File: src/rtl/dco_core.sv
// rtl/dco_core.sv - digitally controlled oscillator with code resync/qualify and feedback divider
module dco_core #(
    parameter int BASE_HALF = 16,
    parameter int CODE_W    = 5,
    parameter int DIV_N     = 8
) (
    input  logic              sys_clk,
    input  logic              reset,
    input  logic [CODE_W-1:0] dco_code,
    input  logic              enable,
    output logic              dco_out,
    output logic              fb_clk,
    output logic [CODE_W-1:0] code_applied,
    output logic              code_update
);
    localparam int HW  = $clog2(BASE_HALF + 2**CODE_W) + 1;
    localparam int FBN = DIV_N / 2;
    localparam int FBW = (FBN > 1) ? $clog2(FBN) : 1;
    localparam logic [CODE_W-1:0] RST_CODE = {1'b1, {(CODE_W-1){1'b0}}};
    localparam logic [HW-1:0]     HALF_MAX = HW'(BASE_HALF + 2**CODE_W - 1);
    localparam logic [FBW-1:0]    FB_LAST  = FBW'(FBN - 1);

    logic [CODE_W-1:0] sync1_q, sync2_q, pending_q, code_q;
    logic [CODE_W-1:0] pending_d, code_d;
    logic              stable_q, stable_d;
    logic [HW-1:0]     cnt_q, cnt_d;
    logic              dco_q, dco_d;
    logic              fb_q, fb_d;
    logic [FBW-1:0]    fb_cnt_q, fb_cnt_d;
    logic              update_q, update_d;

    logic [HW-1:0]     half_last;
    logic              running;
    logic              boundary;
    logic              qualified;

    always_comb begin
        half_last = HALF_MAX - {{(HW-CODE_W){1'b0}}, code_q} - HW'(1);
        // A high phase always runs to completion so the output never glitches
        running   = enable | dco_q;
        boundary  = running && (cnt_q == half_last);
        // s2 equal on three consecutive samples: the current one, the incoming one and the previous one
        qualified = stable_q && (sync1_q == sync2_q);

        stable_d  = (sync1_q == sync2_q);
        pending_d = qualified ? sync2_q : pending_q;
        update_d  = boundary && (pending_q != code_q);

        cnt_d    = cnt_q;
        dco_d    = dco_q;
        code_d   = code_q;
        fb_cnt_d = fb_cnt_q;
        fb_d     = fb_q;

        if (!running) begin
            cnt_d = '0;
        end else if (boundary) begin
            cnt_d  = '0;
            dco_d  = ~dco_q;
            code_d = pending_q;
            if (!dco_q) begin
                if (fb_cnt_q == FB_LAST) begin
                    fb_cnt_d = '0;
                    fb_d     = ~fb_q;
                end else begin
                    fb_cnt_d = fb_cnt_q + FBW'(1);
                end
            end
        end else begin
            cnt_d = cnt_q + HW'(1);
        end
    end

    always_ff @(posedge sys_clk or negedge reset) begin
        if (!reset) begin
            sync1_q   <= RST_CODE;
            sync2_q   <= RST_CODE;
            stable_q  <= 1'b0;
            pending_q <= RST_CODE;
            code_q    <= RST_CODE;
            cnt_q     <= '0;
            dco_q     <= 1'b0;
            fb_cnt_q  <= '0;
            fb_q      <= 1'b0;
            update_q  <= 1'b0;
        end else begin
            sync1_q   <= dco_code;
            sync2_q   <= sync1_q;
            stable_q  <= stable_d;
            pending_q <= pending_d;
            code_q    <= code_d;
            cnt_q     <= cnt_d;
            dco_q     <= dco_d;
            fb_cnt_q  <= fb_cnt_d;
            fb_q      <= fb_d;
            update_q  <= update_d;
        end
    end

    assign dco_out      = dco_q;
    assign fb_clk       = fb_q;
    assign code_applied = code_q;
    assign code_update  = update_q;

endmodule

File: config.mk
export PLATFORM = asap7
export DESIGN_NAME = dco_core
export DESIGN_NICKNAME = d
export VERILOG_FILES = /design/src/rtl/dco_core.sv
export SDC_FILE = /design/constraint.sdc
export NUM_CORES = 1
export LEC_CHECK = 0
export ABC_AREA = 1
export CORE_MARGIN = 0.75
export CORE_UTILIZATION = 30
export CORNER = TC
export CTS_BUF_LIST = BUFx16f_ASAP7_75t_R
export CTS_CLUSTER_DIAMETER = 10
export DETAILED_ROUTE_END_ITERATION = 12
export DONT_BUFFER_PORTS = 1
export SLEW_MARGIN = 25
export SYNTH_ARGS = -nofsm -noshare
export SYNTH_HDL_FRONTEND = slang
export SYNTH_SLANG_ARGS = --single-unit
File: constraint.sdc
# times in ps, capacitances in fF
create_clock -name sys_clk -period 340 [get_ports sys_clk]
set_input_delay 34 -clock sys_clk [delete_from_list [all_inputs] [get_ports sys_clk]]
set_output_delay 34 -clock sys_clk [all_outputs]
set_load 0.5 [all_outputs]
==> results of run 1 <==
-- flip-flops by register name (all words and copies together), names as in the netlist --
register      cells
cnt_q             7
code_applied      5
pending_q         5
sync1_q           5
sync2_q           5
fb_cnt_q          2
code_update       1
dco_out           1
fb_clk            1
stable_q          1
-- layer usage --
layer  vias up  global-route usage, %  routed length, microns
M1         593                      -                       -
M2         837                   9.88                     157
M3          59                   8.84                     198
M4          13                   1.56                      33
M5           0                   1.73                      11
M6           0                      0                       0
M7           -                      0                       0
-- path summary, 6_finish.rpt --
path                                 start         end  slack (ps)  depth (start not counted)
setup / recovery           code_applied[2]    cnt_q[3]          31                          7
hold / removal                 dco_code[0]  sync1_q[0]          14                          2
setup reg to reg           code_applied[2]    cnt_q[3]          31                          7
hold reg to reg                 sync1_q[2]  sync2_q[2]          54                          1
max in group asynchronous            reset  sync1_q[4]         245                          1
min in group asynchronous            reset      fb_clk          17                          1
-- cell families (layout without fill, tap and decap cells) --
group                  count (synthesis)  in the layout  share of synthesized area [%]
buffers and inverters                 30             47                           7.91
flip-flops                            33             33                           46.8
AO/OA/AOI/OAI                         38             38                           15.4
XOR/XNOR                              16             16                           9.71
other                                  1             33                          0.164
AND/OR/NAND/NOR                       49             49                           20.0
-- through the flow --
step	power, uW	setup WS [ps]	utilization [%]
floorplan	113	47.6	-
global route	278	22.0	37.3
finish	269	30.6	37.3
global placement	113	35.7	34.4
detailed placement	113	31.3	34.4
CTS	272	32.3	37.3
-- final cells by class --
class                      count  area share [%]
inverter                      26            4.26
clock buffer                   5            4.98
multi-input combinational    103            37.5
tie                           33            4.48
timing repair buffer          14            3.31
tap                           68            6.16
sequential                    33            38.9
clock inverter                 2           0.453
-- report_power, final --
part | switching [uW] | internal, uW | leakage [uW]
Sequential | 4.82 | 81.1 | 0.00523
Combinational | 16.5 | 13.9 | 0.0147
Clock | 48.9 | 103 | 0.00271
-- synth_stat cells, drive strengths merged --
| cell type | instances | area (sq um) |
|---|---|---|
| AND2 | 2 | 0.233 |
| AND3 | 4 | 0.350 |
| AND4 | 2 | 0.233 |
| AND5 | 2 | 0.233 |
| AO21 | 12 | 1.05 |
| AOI21 | 9 | 1.05 |
| AOI22 | 3 | 0.437 |
| BUF | 4 | 0.744 |
| DFFASRHQN | 33 | 12.5 |
| INV | 26 | 1.37 |
| NAND2 | 12 | 1.11 |
| NAND3 | 4 | 0.642 |
| NOR2 | 19 | 1.78 |
| NOR3 | 4 | 0.773 |
| OA21 | 3 | 0.306 |
| OA211 | 2 | 0.233 |
| OAI21 | 9 | 1.05 |
| TIEHI | 1 | 0.0437 |
| XNOR2 | 12 | 1.94 |
| XOR2 | 4 | 0.656 |
-- critical path, cell delays in order, from the launching register on --
cell,delay (ps)
DFFASRHQNx1,87
INVx3,27
NAND3x1,21
INVx1,20
OAI21x1,17
AND2x4,25
NAND2x2,39
AND4x2,48
==> impl_summary.log, run 1 <==
[metrics] Clock Latency Late Sink: 39 ps
[metrics] layout cell share with drive strength beyond 1: 24.5%
[metrics] transition time at the pin with the least slew margin: 159 ps
[metrics] final hold violation count: 0
[metrics] setup repair after global routing missed its margin: no
[metrics] Max FO, Critical Path: 18
[metrics] sequential element share of the synthesized area: 46.8%
[metrics] post-synthesis register bit count: 33
[metrics] Die H: 10.9 microns
[metrics] via density per instance: 5.29
[metrics] # Max-Cap Violations: 0
[metrics] global router's overall resource usage: 4.50%
[metrics] Post-CTS Hold Fix Bufs: 11
[metrics] final antenna-violating net count: 0
[metrics] DRC violations left: 0
[metrics] vias in the first global route: 1505
[metrics] horizontal die dimension: 10.9 microns
[metrics] average wire length per cell after detail routing: 1.41 microns
[metrics] first-pass iteration count of the detailed router: 4
[metrics] H-tree Lvls: 2
[metrics] shortest period the worst path allows: 309 ps
[metrics] residual overflow from global routing: 0
[metrics] commonest cells after routing, fill and taps aside: DFFASRHQNx1, TIEHIx1, INVx1
[metrics] final slew viol count: 0
[metrics] root cell of the clock tree: BUFx16f
[metrics] worst-case clock buffer depth: 2
[metrics] Critical Path End Type: flip-flop
[metrics] kind of launch point of the worst setup path: flip-flop
[metrics] total half-perimeter wirelength after legalization and detailed placement: 305 microns
[metrics] TritonCTS Buffers: 5
[metrics] count of final setup violators: 0
[metrics] count of clock tree sinks: 33
[metrics] Synth-to-Final Area Change: 20.4%
[metrics] number of antenna repair diodes: 0
[metrics] register area: 12.5 sq um
[metrics] via count: 1502
[metrics] fill count: 431
[metrics] Synth Cell Area: 26.7 sq um
[metrics] cells resized by post-CTS repair: 0
[metrics] final cell count without fillers: 284
[metrics] effective utilization at floorplan: 31.0%
[metrics] final design area excluding fillers: 32.2 sq um
[metrics] post-synthesis cell type count: 32
[metrics] clk_skew: 2.03 ps
[metrics] post-layout net count: 224
[metrics] Leak: 0.0227 uW
[metrics] Pwr per Cell Area: 8350 nW/um^2
[metrics] VDD IR-drop max: 3.64 mV
[metrics] run status: finished clean
[metrics] Synth Warn #: 1
[metrics] arrival time reported for the critical path endpoint: 329 ps
[metrics] post-route setup TNS: 0 ps
[metrics] part of the cycle the worst path needs: 91.0%
[metrics] total placed instance area: 29.6 sq um
[metrics] Port-buffer cells: 0
[metrics] area of the core: 86.3 sq um
[metrics] post-detailed-routing wire length: 401 microns
[metrics] pin count of the biggest net entering global routing: 34
[metrics] Placed Cells: 266
[metrics] Detailed Route Iter0 Violations: 24
[metrics] CTS tree: built
[metrics] data required time at the worst endpoint: 360 ps
[metrics] FMAX: 3230 MHz
[metrics] area of the multi-input gates: 12.1 sq um
[metrics] number of post-CTS setup repair buffers: 0
[metrics] final RePlAce weighted congestion: 0.528
[metrics] full die area: 120 sq um
[metrics] Synth Instances: 167
[metrics] Avg Inst Size Synth: 0.160 sq um
[metrics] class of the tightest hold or removal check: in2reg
[metrics] count of pins on the block boundary: 16
[metrics] Min Hold Slack: 14.3 ps
[metrics] global-route wire length before repair: 691 microns
[metrics] worst-case headroom to the max-slew limit: 50.2%
[metrics] std cell rows: 34
[metrics] class of the most critical setup path: reg2reg
[metrics] clock-pin slew on the worst setup and hold paths: 10 ps
Note: power is estimated with default switching activity, not from simulation.
==> run 2: changes to the inputs <==
==> constraint.sdc (replaced) <==
# times in ps, capacitances in fF
create_clock -name sys_clk -period 340 [get_ports sys_clk]
set_input_delay 51 -clock sys_clk [delete_from_list [all_inputs] [get_ports sys_clk]]
set_output_delay 51 -clock sys_clk [all_outputs]
set_load 0.5 [all_outputs]
==> impl_summary.log, run 2 (synthesized netlist as in run 1, its figures left out) <==
[metrics] run status: finished clean (unchanged)
[metrics] Leak: 0.0223 uW (was 0.0227 uW)
[metrics] fill count: 428 (was 431)
[metrics] layout cell share with drive strength beyond 1: 22.7% (was 24.5%)
[metrics] worst-case headroom to the max-slew limit: 50.2% (about the same)
[metrics] final hold violation count: 0 (unchanged)
[metrics] wire length on M4: 34 microns (was 33 microns)
[metrics] Synth-to-Final Area Change: 19.0% (was 20.4%)
[metrics] area of the core: 86.3 sq um (unchanged)
[metrics] number of antenna repair diodes: 0 (unchanged)
[metrics] clock-pin slew on the worst setup and hold paths: 10 ps (about the same)
[metrics] data required time at the worst endpoint: 360 ps (about the same)
[metrics] register bank with the most flops: cnt_q (unchanged)
[metrics] Pwr per Cell Area: 8410 nW/um^2 (was 8350 nW/um^2)
[metrics] Critical Path End Type: flip-flop (unchanged)
[metrics] total half-perimeter wirelength after legalization and detailed placement: 305 microns (unchanged)
[metrics] first-pass iteration count of the detailed router: 4 (unchanged)
[metrics] via density per instance: 5.30 (was 5.29)
[metrics] average wire length per cell after detail routing: 1.44 microns (was 1.41 microns)
[metrics] setup repair after global routing missed its margin: no (unchanged)
[metrics] worst-case clock buffer depth: 2 (unchanged)
[metrics] class of the most critical setup path: reg2reg (unchanged)
[metrics] FMAX: 3230 MHz (about the same)
[metrics] final design area excluding fillers: 31.8 sq um (was 32.2 sq um)
[metrics] startpoint of the worst register-to-register path: code_applied[2] (unchanged)
[metrics] full die area: 120 sq um (unchanged)
[metrics] post-detailed-routing wire length: 401 microns (unchanged)
[metrics] global router's overall resource usage: 4.48% (was 4.50%)
[metrics] effective utilization at floorplan: 31.0% (unchanged)
[metrics] number of post-CTS setup repair buffers: 0 (unchanged)
[metrics] VDD IR-drop max: 3.64 mV (about the same)
[metrics] worst reg2reg setup slack: 31 ps (about the same)
[metrics] final slew viol count: 0 (unchanged)
[metrics] kind of launch point of the worst setup path: flip-flop (unchanged)
[metrics] post-route setup TNS: 0 ps (unchanged)
[metrics] max reg flops: 7 (unchanged)
[metrics] count of pins on the block boundary: 16 (unchanged)
[metrics] clk_skew: 2.03 ps (about the same)
[metrics] crit path to: cnt_q[3] (unchanged)
[metrics] depth of the most critical reg-to-reg path: 7 (unchanged)
[metrics] horizontal die dimension: 10.9 microns (unchanged)
[metrics] final RePlAce weighted congestion: 0.528 (unchanged)
[metrics] residual overflow from global routing: 0 (unchanged)
[metrics] root cell of the clock tree: BUFx16f (unchanged)
[metrics] arrival time reported for the critical path endpoint: 329 ps (about the same)
[metrics] total placed instance area: 29.6 sq um (unchanged)
[metrics] transition time at the pin with the least slew margin: 159 ps (about the same)
[metrics] class of the tightest hold or removal check: in2reg (unchanged)
[metrics] H-tree Lvls: 2 (unchanged)
[metrics] # Max-Cap Violations: 0 (unchanged)
[metrics] TritonCTS Buffers: 5 (unchanged)
[metrics] count of clock tree sinks: 33 (unchanged)
[metrics] via count: 1480 (was 1502)
[metrics] Clock Latency Late Sink: 39 ps (about the same)
[metrics] CTS tree: built (unchanged)
[metrics] part of the cycle the worst path needs: 90.9% (was 91.0%)
[metrics] Max FO, Critical Path: 18 (unchanged)
[metrics] pin count of the biggest net entering global routing: 34 (unchanged)
[metrics] Detailed Route Iter0 Violations: 24 (unchanged)
[metrics] commonest cells after routing, fill and taps aside: DFFASRHQNx1, TIEHIx1, INVx1 (unchanged)
[metrics] post-route M2 wirelength: 155 microns (was 157 microns)
[metrics] shortest period the worst path allows: 309 ps (about the same)
[metrics] vias in the first global route: 1474 (was 1505)
[metrics] startpoint of the most critical setup path: code_applied[2] (unchanged)
[metrics] count of final setup violators: 0 (unchanged)
[metrics] Die H: 10.9 microns (unchanged)
[metrics] M3 layer wire length in the routed design: 197 microns (was 198 microns)
[metrics] std cell rows: 34 (unchanged)
[metrics] DRC violations left: 0 (unchanged)
[metrics] final antenna-violating net count: 0 (unchanged)
[metrics] Port-buffer cells: 0 (unchanged)
[metrics] FF-to-FF End: cnt_q[3] (unchanged)
[metrics] post-layout net count: 219 (was 224)
[metrics] global-route wire length before repair: 685 microns (was 691 microns)
## run 2: worst min-delay path by stage
| stage | start | to | depth (start not counted) |
|---|---|---|---|
| after detailed placement | reset | fb_clk | 0 |
| after floorplan | reset | code_applied[4] | 0 |
| final | dco_code[0] | sync1_q[0] | 1 |
| after global placement | reset | code_applied[4] | 0 |
| after global routing | dco_code[2] | sync1_q[2] | 1 |
| after CTS | dco_code[0] | sync1_q[0] | 1 |
## run 2: worst max-delay path: stages (launching register included)
cell and delay (ps):
DFFASRHQNx1 87, INVx3 27, NAND3x1 21, INVx1 20
OAI21x1 17, AND2x4 25, NAND2x2 39, AND4x2 48
## run 2: stage by stage
stage	hold WS [ps]	utilization [%]	worst slack, ps	instances	total power (uW)
4_1_cts	13.2	36.9	32.3	279	271
5_1_grt	13.7	36.9	22.0	279	277
3_3_place_gp	30.4	34.4	35.7	266	113
2_1_floorplan	24.3	-	47.6	199	113
3_5_place_dp	30.3	34.4	31.3	266	113
6_report	14.5	36.9	30.8	279	268
## run 2: power breakdown
group          switching (uW)  total, uW  internal (uW)
clock                    48.9        152            103
sequential               4.82       86.0           81.1
combinational            16.3       29.5           13.2
## run 2: routing by layer
metal	share of wire [%]	GRT usage [%]
M5	3.2	1.87
M2	39	9.76
M3	49	8.63
M6	0	0
M4	8.5	1.70
M7	0	0
## run 2: cell type report
cell class / instances / area (sq um) / share of cell area, %
Tie cell: 33 / 1.44 / 4.54
Inverter: 26 / 1.37 / 4.31
Clock buffer: 5 / 1.60 / 5.04
Multi-Input combinational cell: 103 / 12.1 / 37.9
Sequential cell: 33 / 12.5 / 39.3
Clock inverter: 2 / 0.146 / 0.458
Tap cell: 68 / 1.98 / 6.23
Timing Repair Buffer: 9 / 0.700 / 2.20
## run 2: timing repair
action	4_1_cts	5_1_grt
gates resized for setup	0	0
endpoints found under the hold margin	38	0
hold buffers	6	0
==> run 3: changes to the inputs <==
--- a/config.mk
+++ b/config.mk
@@ -7,12 +7,14 @@
 export LEC_CHECK = 0
 export ABC_AREA = 1
 export CORE_MARGIN = 0.75
-export CORE_UTILIZATION = 30
+export CORE_UTILIZATION = 60
 export CORNER = TC
 export CTS_BUF_LIST = BUFx16f_ASAP7_75t_R
 export CTS_CLUSTER_DIAMETER = 10
 export DETAILED_ROUTE_END_ITERATION = 12
 export DONT_BUFFER_PORTS = 1
+export GPL_TIMING_DRIVEN = 0
+export PLACE_DENSITY = 0.78
 export SLEW_MARGIN = 25
 export SYNTH_ARGS = -nofsm -noshare
 export SYNTH_HDL_FRONTEND = slang
==> impl_summary.log, run 3 (synthesized netlist as in run 1, its figures left out) <==
[metrics] fill count: 210 (was 428)
[metrics] CTS tree: built (unchanged)
[metrics] CP cell instances: INVx3 -> NAND3x1 -> INVx1 -> OAI21x1 -> AND2x4 -> NAND2x2 -> BUFx12f -> AND4x2 (was INVx3 -> NAND3x1 -> INVx1 -> OAI21x1 -> AND2x4 -> NAND2x2 -> AND4x2)
[metrics] final RePlAce weighted congestion: 0.568 (was 0.528)
[metrics] run status: finished clean (unchanged)
[metrics] count of clock tree sinks: 33 (unchanged)
[metrics] worst-case clock buffer depth: 2 (unchanged)
[metrics] cells resized by post-CTS repair: 0 (unchanged)
[metrics] register bank with the most flops: cnt_q (unchanged)
[metrics] TritonCTS Buffers: 5 (unchanged)
[metrics] final hold violation count: 0 (unchanged)
[metrics] class of the most critical setup path: reg2reg (unchanged)
[metrics] worst-case headroom to the max-slew limit: 55.4% (was 50.2%)
[metrics] arrival time reported for the critical path endpoint: 336 ps (was 329 ps)
[metrics] residual overflow from global routing: 0 (unchanged)
[metrics] setup repair after global routing missed its margin: no (unchanged)
[metrics] data required time at the worst endpoint: 360 ps (about the same)
[metrics] shortest period the worst path allows: 316 ps (was 309 ps)
[metrics] Detailed Route Iter0 Violations: 35 (was 24)
[metrics] number of antenna repair diodes: 0 (unchanged)
[metrics] total half-perimeter wirelength after legalization and detailed placement: 299 microns (was 305 microns)
[metrics] Synth-to-Final Area Change: 18.8% (was 19.0%)
[metrics] count of pins on the block boundary: 16 (unchanged)
[metrics] effective utilization at floorplan: 62.1% (was 31.0%)
[metrics] via density per instance: 5.80 (was 5.30)
[metrics] post-route setup TNS: 0 ps (unchanged)
[metrics] root cell of the clock tree: BUFx16f (unchanged)
[metrics] average wire length per cell after detail routing: 1.46 microns (was 1.44 microns)
[metrics] Port-buffer cells: 0 (unchanged)
[metrics] Leak: 0.0239 uW (was 0.0223 uW)
[metrics] part of the cycle the worst path needs: 92.9% (was 90.9%)
[metrics] Clock Latency Late Sink: 39 ps (about the same)
[metrics] clk_skew: 2.04 ps (was 2.03 ps)
[metrics] kind of launch point of the worst setup path: flip-flop (unchanged)
[metrics] startpoint of the most critical setup path: code_applied[2] (unchanged)
[metrics] std cell rows: 24 (was 34)
[metrics] Max FO, Critical Path: 10 (was 18)
[metrics] pin count of the biggest net entering global routing: 34 (unchanged)
[metrics] via count: 1514 (was 1480)
[metrics] number of post-CTS setup repair buffers: 0 (unchanged)
[metrics] Critical Path End Type: flip-flop (unchanged)
[metrics] startpoint of the worst register-to-register path: code_applied[2] (unchanged)
[metrics] CP peak stage delay: 87 ps (about the same)
[metrics] global-route wire length before repair: 666 microns (was 685 microns)
[metrics] count of final setup violators: 0 (unchanged)
[metrics] worst slack after detailed placement: 25.4 ps (was 31.3 ps)
[metrics] Pwr per Cell Area: 8470 nW/um^2 (was 8410 nW/um^2)
[metrics] area of the core: 43.0 sq um (was 86.3 sq um)
[metrics] # Max-Cap Violations: 0 (unchanged)
[metrics] horizontal die dimension: 8.18 microns (was 10.9 microns)
[metrics] Die H: 8.18 microns (was 10.9 microns)
[metrics] post-layout net count: 220 (was 219)
[metrics] Final WS setup: 24.0 ps (was 30.8 ps)
[metrics] commonest cells after routing, fill and taps aside: DFFASRHQNx1, TIEHIx1, INVx1 (unchanged)
[metrics] Post-CTS Hold Fix Bufs: 6 (unchanged)
[metrics] final antenna-violating net count: 0 (unchanged)
[metrics] clock-pin slew on the worst setup and hold paths: 10 ps (about the same)
[metrics] HP Start: dco_code[0] (unchanged)
[metrics] max reg flops: 7 (unchanged)
[metrics] H-tree Lvls: 2 (unchanged)
[metrics] DRC violations left: 0 (unchanged)
[metrics] first-pass iteration count of the detailed router: 3 (was 4)
[metrics] layout cell share with drive strength beyond 1: 23.0% (was 22.7%)
[metrics] final cell count without fillers: 261 (was 279)
[metrics] vias in the first global route: 1554 (was 1474)
[metrics] class of the tightest hold or removal check: in2reg (unchanged)
[metrics] final slew viol count: 0 (unchanged)
[metrics] FMAX: 3160 MHz (was 3230 MHz)
[metrics] VDD IR-drop max: 2.75 mV (was 3.64 mV)
[metrics] Slowest-stage cell, CP: DFFASRHQNx1 (unchanged)
[metrics] full die area: 66.8 sq um (was 120 sq um)
[metrics] Placed Cells: 247 (was 266)
[metrics] post-detailed-routing wire length: 382 microns (was 401 microns)
[metrics] transition time at the pin with the least slew margin: 143 ps (was 159 ps)
[metrics] global router's overall resource usage: 7.98% (was 4.48%)
[run 3: changes by cell type in the layout (fill, tap and decap cells not counted), sizes merged]
cell	change
BUF	+1
INV	+1
[run 3: layer usage]
layer | vias up | global-route usage [%] | routed length (microns)
M1 | 589 | - | -
M2 | 861 | 16.1 | 141
M3 | 52 | 16.6 | 203
M4 | 12 | 3.60 | 28
M5 | 0 | 2.74 | 10
M6 | 0 | 0 | 0
M7 | - | 0 | 0
[run 3: final cells by class]
cell class / instances / area [sq um] / area share [%]
repair buffers: 6 / 0.437 / 1.38
clock buffers: 5 / 1.60 / 5.05
inverters: 26 / 1.37 / 4.32
well taps: 48 / 1.40 / 4.41
flip-flops and latches: 33 / 12.5 / 39.4
tie cells: 33 / 1.44 / 4.55
multi-input cells: 103 / 12.1 / 38.0
clock inverters: 3 / 0.175 / 0.551
plain buffers: 4 / 0.744 / 2.34
[run 3: path summary, 6_finish.rpt]
path,end,slack [ps],cells after the start
max,cnt_q[3],24,8
min,sync1_q[0],14,1
max reg2reg,cnt_q[3],24,8
min reg2reg,sync2_q[2],55,1
max in group asynchronous,code_applied[4],238,1
min in group asynchronous,sync1_q[0],37,1
[run 3: worst max-delay path: cells and delay by family, from the launching register on]
family | cells | cell delay [ps]
and+or+nand+nor | 4 | 110
DFF | 1 | 87
buffers and inverters | 3 | 77
AOI/OAI and AO/OA | 1 | 17
[run 3: through the flow]
step / hold slack, ps / instance area (sq um) / power [uW] / util, %
after floorplan: 24.3 / 28.1 / 113 / -
after global placement: 27.5 / 29.5 / 114 / 68.6
after detailed placement: 27.7 / 29.5 / 115 / 68.6
after CTS: 13.9 / 31.8 / 270 / 73.8
after global routing: 11.6 / 31.8 / 277 / 73.8
final: 14.0 / 31.8 / 269 / 73.8
[run 3: power by group]
part	switching [uW]	internal, uW	total, uW	leakage [uW]
registers	5.07	81.1	86.2	0.00523
logic	16.3	14.3	30.6	0.0159
clock network	48.4	104	152	0.00271
total	69.8	199	269	0.0239
